[src/rtl/btn_pkg.sv]
// btn_pkg: shared definitions for the push-button conditioning stage.
//   - btn_state_t : per-channel FSM state encoding
//   - DB_W        : width of the saturating debounce counter
//   - DEF_*       : default cycle counts and timer width
package btn_pkg;

  typedef enum logic [1:0] {
    IDLE       = 2'd0,
    PRESS_DB   = 2'd1,
    HELD       = 2'd2,
    RELEASE_DB = 2'd3
  } btn_state_t;

  localparam int DB_W = 20;

  localparam int DEF_DEBOUNCE_CYCLES = 50000;
  localparam int DEF_HOLD_CYCLES     = 5000000;
  localparam int DEF_REPEAT_CYCLES   = 2000000;
  localparam int DEF_TMR_W           = 24;

endpackage

[src/rtl/btn_channel.sv]
// btn_channel: one button channel -- 2-flop synchroniser, saturating
// debounce counter, state machine and (optionally) hold/repeat timer.
// Configuration macro: BTN_AUTOREPEAT_EN adds the HELD-state timer and
// repeat requests; without it HELD only waits for the release.
// Ports:
//   clk        in  : rising-edge clock
//   rst_n      in  : asynchronous active-low reset
//   btn        in  : raw asynchronous button level, active-high
//   press_req  out : 1-cycle request on an accepted press
//   repeat_req out : 1-cycle auto-repeat request while held
//   held       out : debounced pressed state (HELD or RELEASE_DB)
module btn_channel
  import btn_pkg::*;
#(
  parameter int DEBOUNCE_CYCLES = DEF_DEBOUNCE_CYCLES
`ifdef BTN_AUTOREPEAT_EN
  ,
  parameter int HOLD_CYCLES   = DEF_HOLD_CYCLES,
  parameter int REPEAT_CYCLES = DEF_REPEAT_CYCLES,
  parameter int TMR_W         = DEF_TMR_W
`endif
) (
  input  logic clk,
  input  logic rst_n,
  input  logic btn,
  output logic press_req,
  output logic repeat_req,
  output logic held
);

  localparam logic [DB_W-1:0] DB_LIMIT = DB_W'(DEBOUNCE_CYCLES);

`ifdef BTN_AUTOREPEAT_EN
  localparam logic [TMR_W-1:0] HOLD_LOAD   = TMR_W'(HOLD_CYCLES);
  localparam logic [TMR_W-1:0] REPEAT_LOAD = TMR_W'(REPEAT_CYCLES);
  logic [TMR_W-1:0] timer;
`endif

  logic            sync_a;
  logic            sync_b;
  logic [DB_W-1:0] db_cnt;
  logic [DB_W-1:0] db_inc;
  btn_state_t      state;

  always_ff @(posedge clk or negedge rst_n) begin
    if (!rst_n) begin
      sync_a <= 1'b0;
      sync_b <= 1'b0;
    end else begin
      sync_a <= btn;
      sync_b <= sync_a;
    end
  end

  // Saturate instead of wrapping so a very long stable level cannot
  // roll the counter back through the limit.
  assign db_inc = (db_cnt == '1) ? db_cnt : db_cnt + DB_W'(1);

  always_ff @(posedge clk or negedge rst_n) begin
    if (!rst_n) begin
      state      <= IDLE;
      db_cnt     <= '0;
      press_req  <= 1'b0;
      repeat_req <= 1'b0;
      held       <= 1'b0;
`ifdef BTN_AUTOREPEAT_EN
      timer      <= '0;
`endif
    end else begin
      press_req  <= 1'b0;
      repeat_req <= 1'b0;
      case (state)
        IDLE: begin
          if (sync_b) begin
            db_cnt <= '0;
            state  <= PRESS_DB;
          end
        end
        PRESS_DB: begin
          if (!sync_b) begin
            state <= IDLE;
          end else begin
            db_cnt <= db_inc;
            if (db_inc == DB_LIMIT) begin
              press_req <= 1'b1;
              held      <= 1'b1;
              state     <= HELD;
`ifdef BTN_AUTOREPEAT_EN
              timer     <= HOLD_LOAD;
`endif
            end
          end
        end
        HELD: begin
          if (!sync_b) begin
            db_cnt <= '0;
            state  <= RELEASE_DB;
          end
`ifdef BTN_AUTOREPEAT_EN
          // A timer value of 1 means this decrement reaches zero.
          else if (timer == TMR_W'(1)) begin
            repeat_req <= 1'b1;
            timer      <= REPEAT_LOAD;
          end else begin
            timer <= timer - TMR_W'(1);
          end
`endif
        end
        RELEASE_DB: begin
          // A bounce back high resumes HELD with the timer frozen.
          if (sync_b) begin
            state <= HELD;
          end else begin
            db_cnt <= db_inc;
            if (db_inc == DB_LIMIT) begin
              held  <= 1'b0;
              state <= IDLE;
            end
          end
        end
        default: state <= IDLE;
      endcase
    end
  end

endmodule

[src/rtl/btn_conditioner.sv]
// btn_conditioner: conditions the increment/decrement push buttons into
// clean single-cycle step pulses for the 0-9 duty-level counter, and
// guarantees the counter never sees both steps in the same cycle.
// Configuration macro: BTN_AUTOREPEAT_EN enables auto-repeat while held.
// Ports:
//   clk        in      : rising-edge clock
//   rst_n      in      : asynchronous active-low reset
//   incr_btn_i in      : raw increment button level, active-high
//   decr_btn_i in      : raw decrement button level, active-high
//   incr_o     out     : registered 1-cycle increment pulse
//   decr_o     out     : registered 1-cycle decrement pulse
//   held_o     out [2] : debounced pressed state, bit0 incr, bit1 decr
module btn_conditioner
  import btn_pkg::*;
#(
  parameter int DEBOUNCE_CYCLES = DEF_DEBOUNCE_CYCLES,
  parameter int HOLD_CYCLES     = DEF_HOLD_CYCLES,
  parameter int REPEAT_CYCLES   = DEF_REPEAT_CYCLES,
  parameter int TMR_W           = DEF_TMR_W
) (
  input  logic       clk,
  input  logic       rst_n,
  input  logic       incr_btn_i,
  input  logic       decr_btn_i,
  output logic       incr_o,
  output logic       decr_o,
  output logic [1:0] held_o
);

  if (DEBOUNCE_CYCLES < 1 || DEBOUNCE_CYCLES > (1 << DB_W) - 1 ||
      HOLD_CYCLES < 1 || REPEAT_CYCLES < 1 || TMR_W < 1 || TMR_W > 31 ||
      (longint'(HOLD_CYCLES) >> TMR_W) != 0 ||
      (longint'(REPEAT_CYCLES) >> TMR_W) != 0) begin : g_bad_params
    $error("btn_conditioner: illegal parameter combination");
  end

  logic [1:0] press_req;
  logic [1:0] repeat_req;
  logic [1:0] held;
  logic [1:0] req;

  btn_channel #(
    .DEBOUNCE_CYCLES(DEBOUNCE_CYCLES)
`ifdef BTN_AUTOREPEAT_EN
    ,
    .HOLD_CYCLES    (HOLD_CYCLES),
    .REPEAT_CYCLES  (REPEAT_CYCLES),
    .TMR_W          (TMR_W)
`endif
  ) u_incr (
    .clk       (clk),
    .rst_n     (rst_n),
    .btn       (incr_btn_i),
    .press_req (press_req[0]),
    .repeat_req(repeat_req[0]),
    .held      (held[0])
  );

  btn_channel #(
    .DEBOUNCE_CYCLES(DEBOUNCE_CYCLES)
`ifdef BTN_AUTOREPEAT_EN
    ,
    .HOLD_CYCLES    (HOLD_CYCLES),
    .REPEAT_CYCLES  (REPEAT_CYCLES),
    .TMR_W          (TMR_W)
`endif
  ) u_decr (
    .clk       (clk),
    .rst_n     (rst_n),
    .btn       (decr_btn_i),
    .press_req (press_req[1]),
    .repeat_req(repeat_req[1]),
    .held      (held[1])
  );

  // With both buttons down, repeats are suppressed so the level does not
  // run away in either direction; first presses still pass.
  assign req = press_req | (repeat_req & {2{~&held}});

  // Coincident requests cancel each other rather than picking a winner.
  always_ff @(posedge clk or negedge rst_n) begin
    if (!rst_n) begin
      incr_o <= 1'b0;
      decr_o <= 1'b0;
    end else begin
      incr_o <= req[0] & ~req[1];
      decr_o <= req[1] & ~req[0];
    end
  end

  assign held_o = held;

endmodule

[config.mk]
export PLATFORM = asap7
export DESIGN_NAME = btn_conditioner
export DESIGN_NICKNAME = d
export VERILOG_FILES = /design/src/rtl/btn_pkg.sv /design/src/rtl/btn_channel.sv /design/src/rtl/btn_conditioner.sv
export SDC_FILE = /design/constraint.sdc
export NUM_CORES = 1
export LEC_CHECK = 0
export BUFFER_PORTS_ARGS = -buffer_cell BUFx2_ASAP7_75t_R
export CAP_MARGIN = 20
export CORE_MARGIN = 1.2
export CORE_UTILIZATION = 50
export CORNER = TC
export CTS_CLUSTER_SIZE = 24
export DETAILED_ROUTE_END_ITERATION = 8
export PLACE_DENSITY = 0.67
export RECOVER_POWER = 50
export SKIP_LAST_GASP = 1
export SYNTH_ARGS = -nofsm -noshare
export SYNTH_HDL_FRONTEND = slang
export SYNTH_SLANG_ARGS = --single-unit
[constraint.sdc]
# times in ps, capacitances in fF
create_clock -name clk -period 1240 [get_ports clk]
set_input_delay 62 -clock clk [delete_from_list [all_inputs] [get_ports clk]]
set_output_delay 62 -clock clk [all_outputs]
set_load 1 [all_outputs]
[asap7_excerpts/config.mk]
# Some lines of asap7/config.mk
# A value set with ?= is a default, which the design's own settings replace.
export DONT_USE_CELLS          = *x1p*_ASAP7* *xp*_ASAP7*
export DONT_USE_CELLS          += SDF* ICG*
export PLACE_DENSITY ?= 0.60
export MIN_ROUTING_LAYER       ?= M2
export MIN_CLK_ROUTING_LAYER   ?= M4
export MAX_ROUTING_LAYER       ?= M7
[asap7_excerpts/tech.lef]
# Some lines of asap7/lef/asap7_tech_1x_201209.lef
LAYER M2
  TYPE ROUTING ;
  DIRECTION HORIZONTAL ;
  WIDTH 0.018 ;
  PITCH 0.045 0.036 ;
END M2
LAYER M3
  TYPE ROUTING ;
  DIRECTION VERTICAL ;
  PITCH 0.036 ;
  WIDTH 0.018 ;
END M3
LAYER M4
  TYPE ROUTING ;
  DIRECTION HORIZONTAL ;
  PITCH 0.048 ;
  WIDTH 0.024 ;
END M4
LAYER M5
  TYPE ROUTING ;
  DIRECTION VERTICAL ;
  PITCH 0.048 ;
  WIDTH 0.024 ;
END M5
LAYER M6
  TYPE ROUTING ;
  DIRECTION HORIZONTAL ;
  PITCH 0.064 ;
  WIDTH 0.032 ;
END M6
LAYER M7
  TYPE ROUTING ;
  DIRECTION VERTICAL ;
  PITCH 0.064 ;
  WIDTH 0.032 ;
  TYPE ROUTING ;
  DIRECTION VERTICAL ;
END M7
# Some lines of asap7/lef/asap7sc7p5t_28_R_1x_220121a.lef
SITE asap7sc7p5t
  CLASS CORE ;
  SIZE 0.054 BY 0.270 ;
END asap7sc7p5t
[asap7_excerpts/setRC.tcl]
# Some lines of asap7/setRC.tcl
# kohm/um and fF/um, for estimates until the routed wires are extracted.
set_layer_rc -layer M2 -resistance 4.62311E-02 -capacitance 1.84542E-01
set_layer_rc -layer M3 -resistance 3.63251E-02 -capacitance 1.53955E-01
set_layer_rc -layer M4 -resistance 2.03083E-02 -capacitance 1.89434E-01
set_layer_rc -layer M5 -resistance 1.93005E-02 -capacitance 1.71593E-01
set_layer_rc -layer M6 -resistance 1.18619E-02 -capacitance 1.76146E-01
set_layer_rc -layer M7 -resistance 1.25311E-02 -capacitance 1.47030E-01
set_wire_rc -signal -resistance 3.23151E-02 -capacitance 1.73323E-01
set_wire_rc -clock -resistance 5.13971E-02 -capacitance 1.44549E-01
[asap7_excerpts/cells.lib]
/* An excerpt, not the whole library; the values are those that the flow read. Cells: for some kinds
   of gate, the type with the most instances after synthesis (run 1). It also covers part of the
   worst setup path after synthesis (run 1). Some of that path's arcs have their delay table, in
   full. Of an arc's conditions, only those that set its delay on the path are kept. All files have
   the units and conditions of the first. Other cells, attributes and tables are omitted. */
/* asap7/lib/NLDM/asap7sc7p5t_AO_RVT_TT_nldm_211120.lib.gz */
library (asap7sc7p5t_AO_RVT_TT_nldm_211120) {
  delay_model : table_lookup;
  capacitive_load_unit (1,ff);
  leakage_power_unit : "1pW";
  time_unit : "1ps";
  voltage_unit : "1V";
  nom_temperature : 25;
  nom_voltage : 0.7;
  operating_conditions (PVT_0P7V_25C) {
    process : 1;
    temperature : 25;
    voltage : 0.7;
  }
  lu_table_template (delay_template_7x7_x1) {
    variable_1 : input_net_transition;
    variable_2 : total_output_net_capacitance;
  }
  cell (AO21x1_ASAP7_75t_R) {
    area : 0.08748;
    leakage_power () {
      value : 121.333;
    }
    pin (Y) {
      direction : output;
      function : "(A1 * A2) + (B)";
      max_capacitance : 46.08;
    }
    pin (A1) {
      direction : input;
      capacitance : 0.556025;
    }
    pin (A2) {
      direction : input;
      capacitance : 0.57002;
    }
    pin (B) {
      direction : input;
      capacitance : 0.570737;
    }
  }
  cell (AO221x1_ASAP7_75t_R) {
    area : 0.1458;
    pin (Y) {
      direction : output;
      function : "(A1 * A2) + (B1 * B2) + (C)";
      max_capacitance : 46.08;
      timing () {
        related_pin : "A2";
        timing_sense : positive_unate;
        timing_type : combinational;
        when : "(A1 * B1 * !B2 * !C)";
        cell_fall (delay_template_7x7_x1) {
          index_1 ("5, 10, 20, 40, 80, 160, 320");
          index_2 ("0.72, 1.44, 2.88, 5.76, 11.52, 23.04, 46.08");
          values ( \
            "29.4369, 33.0056, 38.9583, 49.2764, 68.417, 105.92, 180.633", \
            "30.7324, 34.3262, 40.2662, 50.5874, 69.7405, 107.228, 181.943", \
            "32.96, 36.5586, 42.5101, 52.8192, 71.9826, 109.478, 184.189", \
            "36.8443, 40.4554, 46.4079, 56.742, 75.904, 113.389, 188.104", \
            "42.5604, 46.3394, 52.4755, 62.9746, 82.2067, 119.742, 194.447", \
            "50.7205, 54.7259, 61.1414, 71.9487, 91.3744, 129.072, 203.753", \
            "61.9792, 66.3897, 73.3545, 84.6073, 104.347, 142.064, 216.844" \
          );
        }
      }
    }
    pin (A1) {
      direction : input;
      capacitance : 0.47191;
    }
    pin (A2) {
      direction : input;
      capacitance : 0.437606;
    }
    pin (B1) {
      direction : input;
      capacitance : 0.517836;
    }
    pin (B2) {
      direction : input;
      capacitance : 0.484954;
    }
    pin (C) {
      direction : input;
      capacitance : 0.481658;
    }
  }
}
/* asap7/lib/NLDM/asap7sc7p5t_INVBUF_RVT_TT_nldm_220122.lib.gz */
library (asap7sc7p5t_INVBUF_RVT_TT_nldm_211120) {
  cell (INVx1_ASAP7_75t_R) {
    area : 0.04374;
    leakage_power () {
      value : 51.1588;
    }
    pin (Y) {
      direction : output;
      function : "!A";
      max_capacitance : 46.08;
    }
    pin (A) {
      direction : input;
      capacitance : 0.619928;
    }
  }
}
/* asap7/lib/NLDM/asap7sc7p5t_OA_RVT_TT_nldm_211120.lib.gz */
library (asap7sc7p5t_OA_RVT_TT_nldm_211120) {
  cell (OA21x2_ASAP7_75t_R) {
    area : 0.10206;
    leakage_power () {
      value : 177.822;
    }
    pin (Y) {
      direction : output;
      function : "(A1 * B) + (A2 * B)";
      max_capacitance : 92.16;
    }
    pin (A1) {
      direction : input;
      capacitance : 0.554684;
    }
    pin (A2) {
      direction : input;
      capacitance : 0.584891;
    }
    pin (B) {
      direction : input;
      capacitance : 0.572654;
    }
  }
}
/* asap7/lib/NLDM/asap7sc7p5t_SEQ_RVT_TT_nldm_220123.lib */
library (asap7sc7p5t_SEQ_RVT_TT_nldm_220123) {
  cell (DFFASRHQNx1_ASAP7_75t_R) {
    area : 0.37908;
    leakage_power () {
      value : 288.555;
    }
    pin (QN) {
      direction : output;
      function : "IQN";
      max_capacitance : 46.08;
    }
    pin (CLK) {
      direction : input;
      capacitance : 0.462899;
    }
    pin (D) {
      direction : input;
      capacitance : 0.561679;
    }
    pin (RESETN) {
      direction : input;
      capacitance : 0.73979;
    }
    pin (SETN) {
      direction : input;
      capacitance : 1.07945;
    }
    ff (IQN,IQNN) {
      clear : "!SETN";
      clocked_on : "CLK";
      next_state : "!D";
      preset : "!RESETN";
    }
  }
}
/* asap7/lib/NLDM/asap7sc7p5t_SIMPLE_RVT_TT_nldm_211120.lib.gz */
library (asap7sc7p5t_SIMPLE_RVT_TT_nldm_211120) {
  lu_table_template (delay_template_7x7_x1) {
    variable_1 : input_net_transition;
    variable_2 : total_output_net_capacitance;
  }
  cell (OR4x1_ASAP7_75t_R) {
    area : 0.10206;
    pin (Y) {
      direction : output;
      function : "(A) + (B) + (C) + (D)";
      max_capacitance : 46.08;
      timing () {
        related_pin : "C";
        timing_sense : positive_unate;
        timing_type : combinational;
        cell_fall (delay_template_7x7_x1) {
          index_1 ("5, 10, 20, 40, 80, 160, 320");
          index_2 ("0.72, 1.44, 2.88, 5.76, 11.52, 23.04, 46.08");
          values ( \
            "35.9731, 40.037, 46.6531, 57.6871, 77.3839, 115.103, 189.812", \
            "37.0221, 41.0928, 47.6996, 58.7343, 78.4318, 116.153, 190.878", \
            "39.0437, 43.1296, 49.7185, 60.7637, 80.4681, 118.192, 192.902", \
            "42.902, 46.9748, 53.553, 64.5761, 84.3151, 121.999, 196.723", \
            "48.9047, 53.1594, 59.9944, 71.2785, 91.1183, 128.847, 203.599", \
            "57.799, 62.252, 69.3914, 80.9664, 101.113, 139.253, 214.079", \
            "72.4638, 77.395, 85.0351, 97.0847, 117.632, 155.857, 231.049" \
          );
        }
      }
    }
    pin (A) {
      direction : input;
      capacitance : 0.596175;
    }
    pin (B) {
      direction : input;
      capacitance : 0.551855;
    }
    pin (C) {
      direction : input;
      capacitance : 0.547777;
    }
    pin (D) {
      direction : input;
      capacitance : 0.567232;
    }
  }
}
* Use of the excerpt's cells after synthesis (run 1)
Instances and area:
- DFFASRHQNx1 | number 54, area 20.470 µm²
- INVx1 | number 40, area 1.750 µm²
- OA21x2 | number 31, area 3.164 µm²
- AO21x1 | number 25, area 2.187 µm²
- OR4x1 | number 12, area 1.225 µm²
- AO221x1 | number 2, area 0.292 µm²
- types not in the excerpt (31) | number 189, area 20.879 µm²
- all cells | number 353, area 49.966 µm²

* Worst setup path after synthesis (run 1), arc by arc
No wires, ideal clock.
Start of the path: kind reg2reg, clock arrival at the launching flip-flop 0.0 ps
Arcs:
- DFFASRHQNx1 | pins CLK to QN, edges rise to fall, slew at the input 0.0 ps, load capacitance 4.32 fF, cell delay 72.2 ps, output arrival 72.2 ps
- OR5x2 | pins E to Y, edges fall to fall, slew at the input 47.3 ps, load capacitance 3.68 fF, cell delay 70.4 ps, output arrival 142.6 ps
- OR5x1 | pins C to Y, edges fall to fall, slew at the input 28.7 ps, load capacitance 1.20 fF, cell delay 50.9 ps, output arrival 193.5 ps
- BUFx6f | pins A to Y, edges fall to fall, slew at the input 20.1 ps, load capacitance 6.36 fF, cell delay 23.9 ps, output arrival 217.4 ps
- OR3x1 | pins C to Y, edges fall to fall, slew at the input 12.1 ps, load capacitance 1.01 fF, cell delay 30.9 ps, output arrival 248.3 ps
- AO221x1 | pins A2 to Y, edges fall to fall, slew at the input 14.3 ps, load capacitance 0.52 fF, cell delay 30.7 ps, output arrival 279.0 ps
- OR5x1 | pins A to Y, edges fall to fall, slew at the input 11.2 ps, load capacitance 2.10 fF, cell delay 45.7 ps, output arrival 324.7 ps
- OR4x1 | pins C to Y, edges fall to fall, slew at the input 26.2 ps, load capacitance 0.40 fF, cell delay 38.4 ps, output arrival 363.1 ps
- OA211x2 | pins C to Y, edges fall to fall, slew at the input 12.2 ps, load capacitance 0.56 fF, cell delay 36.9 ps, output arrival 400.0 ps
At the end point: arrival time 400.0 ps, data required time 1231.5 ps, setup slack 831.5 ps

==> results.ini, run 1 <==
[synth]
synthTopCellsByArea = DFFASRHQNx1, OA21x2, AO21x1
synth-main-ff-cell = DFFASRHQNx1
synth_cell_type_count = 37
synth_xor_area_share_pct = 3.531
yosys_warnings = 1
synthArstFlopShare_pct = 100.0
synth_compound_area_share_pct = 25.24
synth_simple_gate_area_share_pct = 23.34
syn_avg_cell_area_um2 = 0.1415
synth_fa_ha_area_share_pct = 0
ys_seq_area_share_pct = 40.97
synth_seq_cells = 54
synth_cells = 353
synth.top_cell.area_share_pct = 40.97
synth_common_cells = DFFASRHQNx1, INVx1, OA21x2, AO21x1, OR3x1
synth_top_area_cell = DFFASRHQNx1
yosysMostFrequentCell = DFFASRHQNx1
synth_comb_area_leader = compound AO/OA/AOI/OAI gates
syn_area_um2 = 49.97

[min_path]
hp-class = in -> reg
min_path_cells = 2

[routing]
m2_length_um = 389
viasPerCell = 7.080
drtAntennaViolNets = 0
dr_wl_m3_um = 401
vias = 3370
wl_m4_um = 59
drt-initial-drc-count = 69
post-route-drc-count = 0
routedWlPerCell_um = 1.805
drt-total-wl_um = 859
dr.pass1.iters = 3

[placed_design]
place_area_um2 = 53.23
gp_congestion = 0.5644
hpwl_um = 623.5
port_buffers = 7
detailedPlace.worstSlack_ps = 807.0

[global_route]
grt_usage_pct = 7.142
grt_max_degree = 55
grt_pass1_wl_um = 1442
first_global_vias = 3016
grt_overflow = 0

[floorplan]
die_x_um = 12.40
die_y_um = 12.40
core_area_um2 = 96.58
num_rows = 36
io-pin-count = 8
die_area_um2 = 153.7
start_util_pct = 51.74

[finish]
area_growth_pct = 8.374
fill_cells = 517
num_antenna_cells = 0
seqCellArea_um2 = 20.47
drive_above_1_share_pct = 22.77
multiInputGateArea_um2 = 26.04
finalNetCount = 408
design_area_um2 = 54.15

[cts]
clk_path_buf_depth = 2
cts_made_buffers = 5
clkSinkCount = 54
cts_setup_buffers = 0
root_buffer = BUFx2
clk_latency_ps = 58
htreeDepth = 2
clk_pin_slew_ps = 44
cts_tree = built

[power_and_ir_drop]
swShare_pct = 33.89
p_sw_uw = 23.14
power.total_uw = 68.28
power-per-cell-area_nw_per_um2 = 1261
p_seq_share_pct = 48.6
power.internal_uw = 45.10
leakage_uw = 0.03745
power_frac_comb_pct = 13.4
clkPwrFrac_pct = 38.0
vdd.ir_drop.worst_mv = 0.6432

[sta]
finalSetupViolations = 0
fin_tns_setup_ps = 0
postLayoutSetupSlackWorst_ps = 798.3
slew_viol_final = 0
fin_crit_ps = 441.7
min_period_over_period_pct = 35.62
fin_skew_ps = 5.767
max_slew_margin_pct = 24.05
fmax_mhz = 2264
worst_pin_slew_ps = 243.0
finalHoldViolCount = 0
rsz0062_at_grt = no

[job]
max-cap-violations = 0

[critical_path]
crit_path_end_kind = flop
path_class = reg -> reg
cp_max_fo = 9
required_ps = 1295
critPathLaunchType = flop
worstRegToRegCells = 7
critical_path_arrival_ps = 497

[status]
status = completed

==> final timing paths <==
| check | startpoint | end | slack [ps] |
|---|---|---|---|
| setup reg to reg | u_incr.db_cnt[1]$_DFFE_PN0P_ | u_incr.held$_DFFE_PN0P_ | 798 |
| hold / removal | incr_btn_i | u_incr.sync_a$_DFF_PN0_ | 13 |
| setup / recovery | u_incr.db_cnt[1]$_DFFE_PN0P_ | u_incr.held$_DFFE_PN0P_ | 798 |
| hold reg to reg | u_incr.sync_a$_DFF_PN0_ | u_incr.sync_b$_DFF_PN0_ | 45 |
| min in group asynchronous | rst_n | u_incr.db_cnt[14]$_DFFE_PN0P_ | 41 |
| max in group asynchronous | rst_n | u_decr.db_cnt[3]$_DFFE_PN0P_ | 1144 |
==> registers in the layout (all words and copies together), names as in the netlist, 2 cells and up <==
| signal | flops |
|---|---|
| u_decr.state | 2 |
| u_incr.db_cnt | 20 |
| u_incr.state | 2 |
| u_decr.db_cnt | 20 |
==> power by group through the flow <==
stage | clock (uW) | combinational, uW | sequential (uW)
2_1_floorplan | 0 | 8.41 | 33.6
3_3_place_gp | 0 | 8.94 | 34.4
6_report | 26.0 | 9.13 | 33.2
5_1_grt | 28.3 | 9.73 | 33.4
4_1_cts | 26.8 | 9.12 | 33.2
3_5_place_dp | 0 | 9.00 | 34.4
==> worst max-delay path: stages (launching register included) <==
cell and delay (ps):
DFFASRHQNx1 92, OR5x2 71, OR5x1 77, OR3x1 40, AO221x1 32, OR5x1 48
OR4x1 40, OA211x2 37
==> cell type report <==
| class | count | share of cell area, % |
|---|---|---|
| multi-input cells | 240 | 48.09 |
| flip-flops and latches | 54 | 37.80 |
| tie cells | 54 | 4.362 |
| well taps | 72 | 3.877 |
| inverters | 40 | 3.231 |
| clock buffers | 7 | 1.427 |
| repair buffers | 9 | 1.212 |
==> cell usage in the layout, fill, tap and decap left out <==
master / n
DFFASRHQNx1: 54
TIEHIx1: 54
INVx1: 40
OA21x2: 31
AO21x1: 25
OR3x1: 19
NOR2x1: 18
AOI21x1: 15
BUFx2: 14
OR4x1: 12
OAI21x1: 12
AND2x2: 11
OR2x2: 10
NAND2x1: 10
AND3x1: 8
AND4x1: 8
OAI22x1: 8
XNOR2x2: 7
NOR3x1: 6
OR5x1: 6
AO22x1: 5
AND5x1: 4
XOR2x2: 4
OA31x2: 3
OR4x2: 3
AOI22x1: 3
OR5x2: 2
AO221x1: 2
OR2x4: 2
AO32x1: 2
BUFx10: 2
OA22x2: 1
AO31x2: 1
OA211x2: 1
AOI211x1: 1
==> stage by stage <==
| stage | std cells | util (%) | hold WS (ps) |
|---|---|---|---|
| after floorplan | 406 | - | 40.84 |
| after global placement | 467 | 55.12 | 47.77 |
| after detailed placement | 467 | 55.12 | 47.46 |
| after CTS | 476 | 56.07 | 9.565 |
| after global routing | 476 | 56.07 | 5.702 |
| final | 476 | 56.07 | 12.96 |
==> routing by layer <==
layer	vias to the layer above	global-route usage (%)	share of wire [%]
M2	1927	18.76	45
M7	-	0	0
M3	132	13.45	47
M1	1302	-	-
M4	9	1.625	6.9
M5	0	1.216	1.0
M6	0	0	0
==> cells by family (layout without fill, tap and decap cells) <==
group | after synthesis | after routing
buf+inv | 58 | 56
compound gates | 110 | 110
flops | 54 | 54
other cells | 1 | 54
xor+xnor | 11 | 11
simple gates | 119 | 119
==> what timing repair did <==
item	4_1_cts	5_1_grt
endpoints found under the hold margin	2	0
resized for setup	0	0
hold buffers	2	0
No activity file was read; power rests on OpenSTA's default activity.
==> run 2, diff against run 1 <==
==> constraint.sdc (replaced) <==
# times in ps, capacitances in fF
create_clock -name clk -period 420 [get_ports clk]
set_input_delay 21 -clock clk [delete_from_list [all_inputs] [get_ports clk]]
set_output_delay 21 -clock clk [all_outputs]
set_load 1 [all_outputs]
==> results.ini, run 2 (synthesis results as in run 1) <==
[cts]
clk_pin_slew_ps = 45  ; about the same
clk_path_buf_depth = 2  ; unchanged
cts_made_buffers = 5  ; unchanged
cts_tree = built
root_buffer = BUFx2
cts_setup_buffers = 0  ; unchanged
clkSinkCount = 54  ; unchanged
clk_latency_ps = 59  ; about the same
htreeDepth = 2  ; unchanged

[power_and_ir_drop]
vdd.ir_drop.worst_mv = 2.178  ; +240%
leakage_uw = 0.04185  ; +12%
power-per-cell-area_nw_per_um2 = 3728  ; +200%

[global_route]
first_global_vias = 3249  ; +7.7%
grt_overflow = 0  ; unchanged
grt_max_degree = 55  ; unchanged
grt_usage_pct = 7.568  ; +0.43 points
grt_pass1_wl_um = 1531  ; +6.2%

[floorplan]
start_util_pct = 51.74  ; unchanged
die_y_um = 12.40  ; unchanged
core_area_um2 = 96.58  ; unchanged
io-pin-count = 8  ; unchanged
die_area_um2 = 153.7  ; unchanged
num_rows = 36  ; unchanged
die_x_um = 12.40  ; unchanged

[critical_path]
cp_max_fo = 6  ; -3
path_class = reg -> reg
cp_slowest_stage_delay_ps = 88  ; -5 ps
path_buf_inv = 0  ; unchanged
path_cells = OR5x2 -> OR5x1 -> OR3x1 -> AO221x1 -> OR5x1 -> OR4x1 -> OA211x2
critPathSlowestCell = DFFASRHQNx1
crit_family = simple AND/OR/NAND/NOR gates
crit_path_end_kind = flop
critPathLaunchType = flop
cp_common_cell = OR5x1
required_ps = 477  ; -818 ps
critical_path_arrival_ps = 455  ; -42 ps
r2r_setup_slack_ps = 23  ; -776 ps

[finish]
finalNetCount = 434  ; +6.4%
area_growth_pct = 12.98
drive_above_1_share_pct = 27.61  ; +4.8 points
num_antenna_cells = 0  ; unchanged
layout_common_cells = DFFASRHQNx1, TIEHIx1, INVx1
reg_top3 = u_decr.db_cnt (20), u_incr.db_cnt (20)
fin_util_pct = 58.45  ; +2.4 points

[routing]
viasPerCell = 7.006  ; -1.0%
drt-total-wl_um = 901  ; +4.9%
routedWlPerCell_um = 1.791  ; -0.74%
vias = 3524  ; +4.6%
dr.pass1.iters = 3  ; unchanged
drt-initial-drc-count = 107  ; +55%
drtAntennaViolNets = 0  ; unchanged
post-route-drc-count = 0  ; unchanged

[sta]
finalHoldViolCount = 0  ; unchanged
fmax_mhz = 2516  ; +11%
worst_pin_slew_ps = 233.9  ; -9.090 ps
slew_viol_final = 0  ; unchanged
rsz0062_at_grt = no
fin_tns_setup_ps = 0  ; unchanged
fin_skew_ps = 5.674  ; -0.09327 ps
finalSetupViolations = 0  ; unchanged
fin_crit_ps = 397.4  ; -44.29 ps
min_period_over_period_pct = 94.63  ; +59 points
max_slew_margin_pct = 26.89  ; +2.8 points

[placed_design]
port_buffers = 7  ; unchanged
gp_congestion = 0.5631  ; -0.23%
hpwl_um = 659.6  ; +5.8%

[job]
max-cap-violations = 0  ; unchanged

[min_path]
hp-class = in -> async

[status]
status = completed

run 2: area by class of cell:
type / instances / area [um2]
well taps: 72 / 2.100
tie cells: 54 / 2.362
inverters: 40 / 1.750
repair buffers: 35 / 2.843
flip-flops and latches: 54 / 20.47
fillers: 535 / 40.12
clock buffers: 8 / 0.8894
multi-input cells: 240 / 26.04
run 2: worst paths after layout:
check	startpoint	endpoint	depth (start not counted)
worst max-delay path	u_incr.db_cnt[4]$_DFFE_PN0P_	u_incr.held$_DFFE_PN0P_	7
max in group asynchronous	rst_n	u_decr.db_cnt[6]$_DFFE_PN0P_	1
worst max register to register	u_incr.db_cnt[4]$_DFFE_PN0P_	u_incr.held$_DFFE_PN0P_	7
worst min-delay path	rst_n	u_incr.db_cnt[12]$_DFFE_PN0P_	1
worst min register to register	u_incr.sync_a$_DFF_PN0_	u_incr.sync_b$_DFF_PN0_	1
min in group clk	incr_btn_i	u_incr.sync_a$_DFF_PN0_	5
run 2: per-stage QoR:
| stage | hold WS [ps] | instance area, um2 | setup slack (ps) | cells | power (uW) |
|---|---|---|---|---|---|
| global placement | 26.53 | 54.98 | 33.39 | 487 | 130.3 |
| global route | 9.454 | 56.45 | 13.96 | 503 | 219.3 |
| floorplan | -0.1627 | 52.28 | 11.47 | 406 | 123.8 |
| finish | 3.549 | 56.45 | 22.55 | 503 | 210.4 |
| detailed placement | 26.53 | 54.98 | 29.73 | 487 | 130.7 |
| CTS | 1.691 | 56.31 | 21.03 | 501 | 211.7 |
run 2: what timing repair did:
action | in CTS | in global routing
gates resized for setup | 0 | 0
setup endpoints to repair | 0 | 0
hold buffers | 6 | 2
endpoints found under the hold margin | 2 | 2
run 2: worst register-to-register path, delay by kind of cell, from the launching register on:
family,cells,stage delay [ps]
flops,1,88
compound gates,2,69
simple gates,5,240
run 2: where the power goes:
group | switching, uW | internal (uW) | total (uW)
logic | 20.7 | 12.0 | 32.7
registers | 4.08 | 91.7 | 95.8
clock network | 45.8 | 36.1 | 81.9
run 2: per-layer routing:
metal | wire, um | vias to the layer above | track usage (%) | share of wire, %
M7 | 0 | - | 0 | 0
M6 | 0 | 0 | 0 | 0
M5 | 9 | 0 | 1.297 | 1.0
M4 | 73 | 9 | 1.572 | 8.1
M3 | 432 | 178 | 14.84 | 48
M2 | 385 | 1982 | 19.32 | 43
M1 | - | 1355 | - | -
==> run 3, diff against run 2 <==
==> constraint.sdc (replaced) <==
# times in ps, capacitances in fF
create_clock -name clk -period 390 [get_ports clk]
set_input_delay 19.5 -clock clk [delete_from_list [all_inputs] [get_ports clk]]
set_output_delay 19.5 -clock clk [all_outputs]
set_load 1 [all_outputs]
==> results.ini, run 3 (synthesis results as in run 1) <==
[status]
status = completed

[finish]
layout_common_cells = DFFASRHQNx1, TIEHIx1, BUFx3
design_area_um2 = 58.58  ; +3.8%
finalNetCount = 456  ; +5.1%
instances_no_fill = 525  ; +4.4%
reg_top3 = u_decr.db_cnt (20), u_incr.db_cnt (20)
drive_above_1_share_pct = 31.13  ; +3.5 points
area_growth_pct = 17.24
num_antenna_cells = 0  ; unchanged

[routing]
drt-total-wl_um = 935  ; +3.8%
routedWlPerCell_um = 1.781  ; -0.58%
post-route-drc-count = 0  ; unchanged
drtAntennaViolNets = 0  ; unchanged
drt-initial-drc-count = 98  ; -8.4%
vias = 3718  ; +5.5%
viasPerCell = 7.082  ; +1.1%
dr.pass1.iters = 4  ; +1

[placed_design]
placed_cells = 504  ; +3.5%
hpwl_um = 682.5  ; +3.5%
place_area_um2 = 56.47  ; +2.7%
gp_congestion = 0.5770  ; +2.5%
port_buffers = 7  ; unchanged

[critical_path]
path_buf_inv = 0  ; unchanged
cp_slowest_stage_delay_ps = 80  ; -8 ps
regToRegStartpoint = u_incr.db_cnt[2]$_DFFE_PN0P_
path_class = reg -> reg
crit_family = simple AND/OR/NAND/NOR gates
cp_max_fo = 4  ; -2
required_ps = 451  ; -26 ps
critPathSlowestCell = DFFASRHQNx1
worstRegToRegCells = 7  ; unchanged
crit_cells = 7  ; unchanged
r2r-end = u_incr.held$_DFFE_PN0P_
critPathLaunchType = flop
path_cells = OR5x2 -> OR5x1 -> OR3x1 -> AO221x1 -> OR5x1 -> OR4x1 -> OA211x2
crit_path_end_kind = flop
r2r_setup_slack_ps = 3  ; -20 ps
cp_common_cell = OR5x1
critical_path_arrival_ps = 449  ; -6 ps

[cts]
root_buffer = BUFx2
cts_made_buffers = 5  ; unchanged
htreeDepth = 2  ; unchanged
clk_latency_ps = 64  ; +5 ps
clkSinkCount = 54  ; unchanged
clk_pin_slew_ps = 54  ; +9 ps
clk_path_buf_depth = 2  ; unchanged
cts_tree = built

[global_route]
first_global_vias = 3236  ; -0.40%
grt_overflow = 0  ; unchanged
grt_pass1_wl_um = 1552  ; +1.4%
grt_max_degree = 55  ; unchanged
grt_usage_pct = 7.675  ; +0.11 points

[floorplan]
die_x_um = 12.40  ; unchanged
io-pin-count = 8  ; unchanged
start_util_pct = 51.74  ; unchanged
num_rows = 36  ; unchanged
core_area_um2 = 96.58  ; unchanged
die_y_um = 12.40  ; unchanged
die_area_um2 = 153.7  ; unchanged

[sta]
fin_crit_ps = 387.3  ; -10.13 ps
max_slew_margin_pct = 23.11  ; -3.8 points
slew_viol_final = 0  ; unchanged
min_period_over_period_pct = 99.31  ; +4.7 points
finalSetupViolations = 0  ; unchanged
fmax_mhz = 2582  ; +2.6%
rsz0062_at_grt = yes
worst_pin_slew_ps = 246.0  ; +12.10 ps
fin_skew_ps = 8.081  ; +2.406 ps
finalHoldViolCount = 0  ; unchanged

[power_and_ir_drop]
vdd.ir_drop.worst_mv = 1.683  ; -23%
power-per-cell-area_nw_per_um2 = 3758  ; +0.80%
leakage_uw = 0.04552  ; +8.8%

[min_path]
hp-class = in -> async

[job]
max-cap-violations = 0  ; unchanged

-- run 3: cell types whose count changed in the layout (fill, tap and decap cells not counted) --
cell          previous run  this run
BUFx8                    3         0
INVx5                    0         1
BUFx3                   20        41
BUFx2                   20        21
CKINVDCx5p33             0         2
-- run 3: area by class of cell --
type	instances	area (um2)
inverter	40	1.750
multi-input combinational	240	26.04
tap	72	2.100
fill	534	38.00
sequential	54	20.47
tie	54	2.362
clock buffer	5	0.3645
clock inverter	3	0.7436
timing repair buffer	57	4.753
-- run 3: per-layer routing --
| layer | track usage, % | vias to the layer above | wire (um) |
|---|---|---|---|
| M2 | 20.72 | 2118 | 410 |
| M4 | 1.284 | 5 | 79 |
| M7 | 0 | - | 0 |
| M3 | 14.37 | 196 | 439 |
| M1 | - | 1399 | - |
| M5 | 1.297 | 0 | 6 |
| M6 | 0 | 0 | 0 |
-- run 3: how the worst max path moves through the flow --
stage,start,to,slack (ps)
global placement,u_incr.db_cnt[14]$_DFFE_PN0P_,u_incr.held$_DFFE_PN0P_,4
floorplan,u_incr.db_cnt[4]$_DFFE_PN0P_,u_incr.held$_DFFE_PN0P_,-19
global route,u_incr.db_cnt[15]$_DFFE_PN0P_,u_incr.held$_DFFE_PN0P_,-4
finish,u_incr.db_cnt[2]$_DFFE_PN0P_,u_incr.held$_DFFE_PN0P_,3
detailed placement,u_incr.db_cnt[14]$_DFFE_PN0P_,u_incr.held$_DFFE_PN0P_,0.6
CTS,u_incr.db_cnt[2]$_DFFE_PN0P_,u_incr.held$_DFFE_PN0P_,0.4
-- run 3: worst register-to-register path, stage delays in order, from the launching register on --
cell and delay (ps):
DFFASRHQNx1 80, OR5x2 60, OR5x1 52, OR3x1 37, AO221x1 31, OR5x1 51, OR4x1 40, OA211x2 36
-- run 3: power by group --
group	internal [uW]	switching (uW)
Combinational	15.1	23.2
Clock	19.3	59.7
Sequential	98.8	4.00
Total	133	86.9
-- run 3: timing repair --
item	CTS	global route
setup buffers	4	0
gates resized for setup	0	0
setup endpoints to repair	1	2
pin swaps	1	8
hold buffers	8	1
endpoints found under the hold margin	2	8
-- run 3: metrics by stage --
step | TNS (ps) | total power [uW] | utilization, % | worst slack, ps | hold slack [ps]
after floorplan | -25.92 | 133.4 | - | -18.53 | -1.663
after global placement | 0 | 141.8 | 58.47 | 3.769 | 25.06
after detailed placement | 0 | 142.0 | 58.47 | 0.5694 | 25.00
after CTS | 0 | 221.6 | 60.58 | 0.4026 | 0.8233
after global routing | -7.796 | 230.2 | 60.66 | -4.068 | 9.300
final | 0 | 220.1 | 60.66 | 2.685 | 5.193
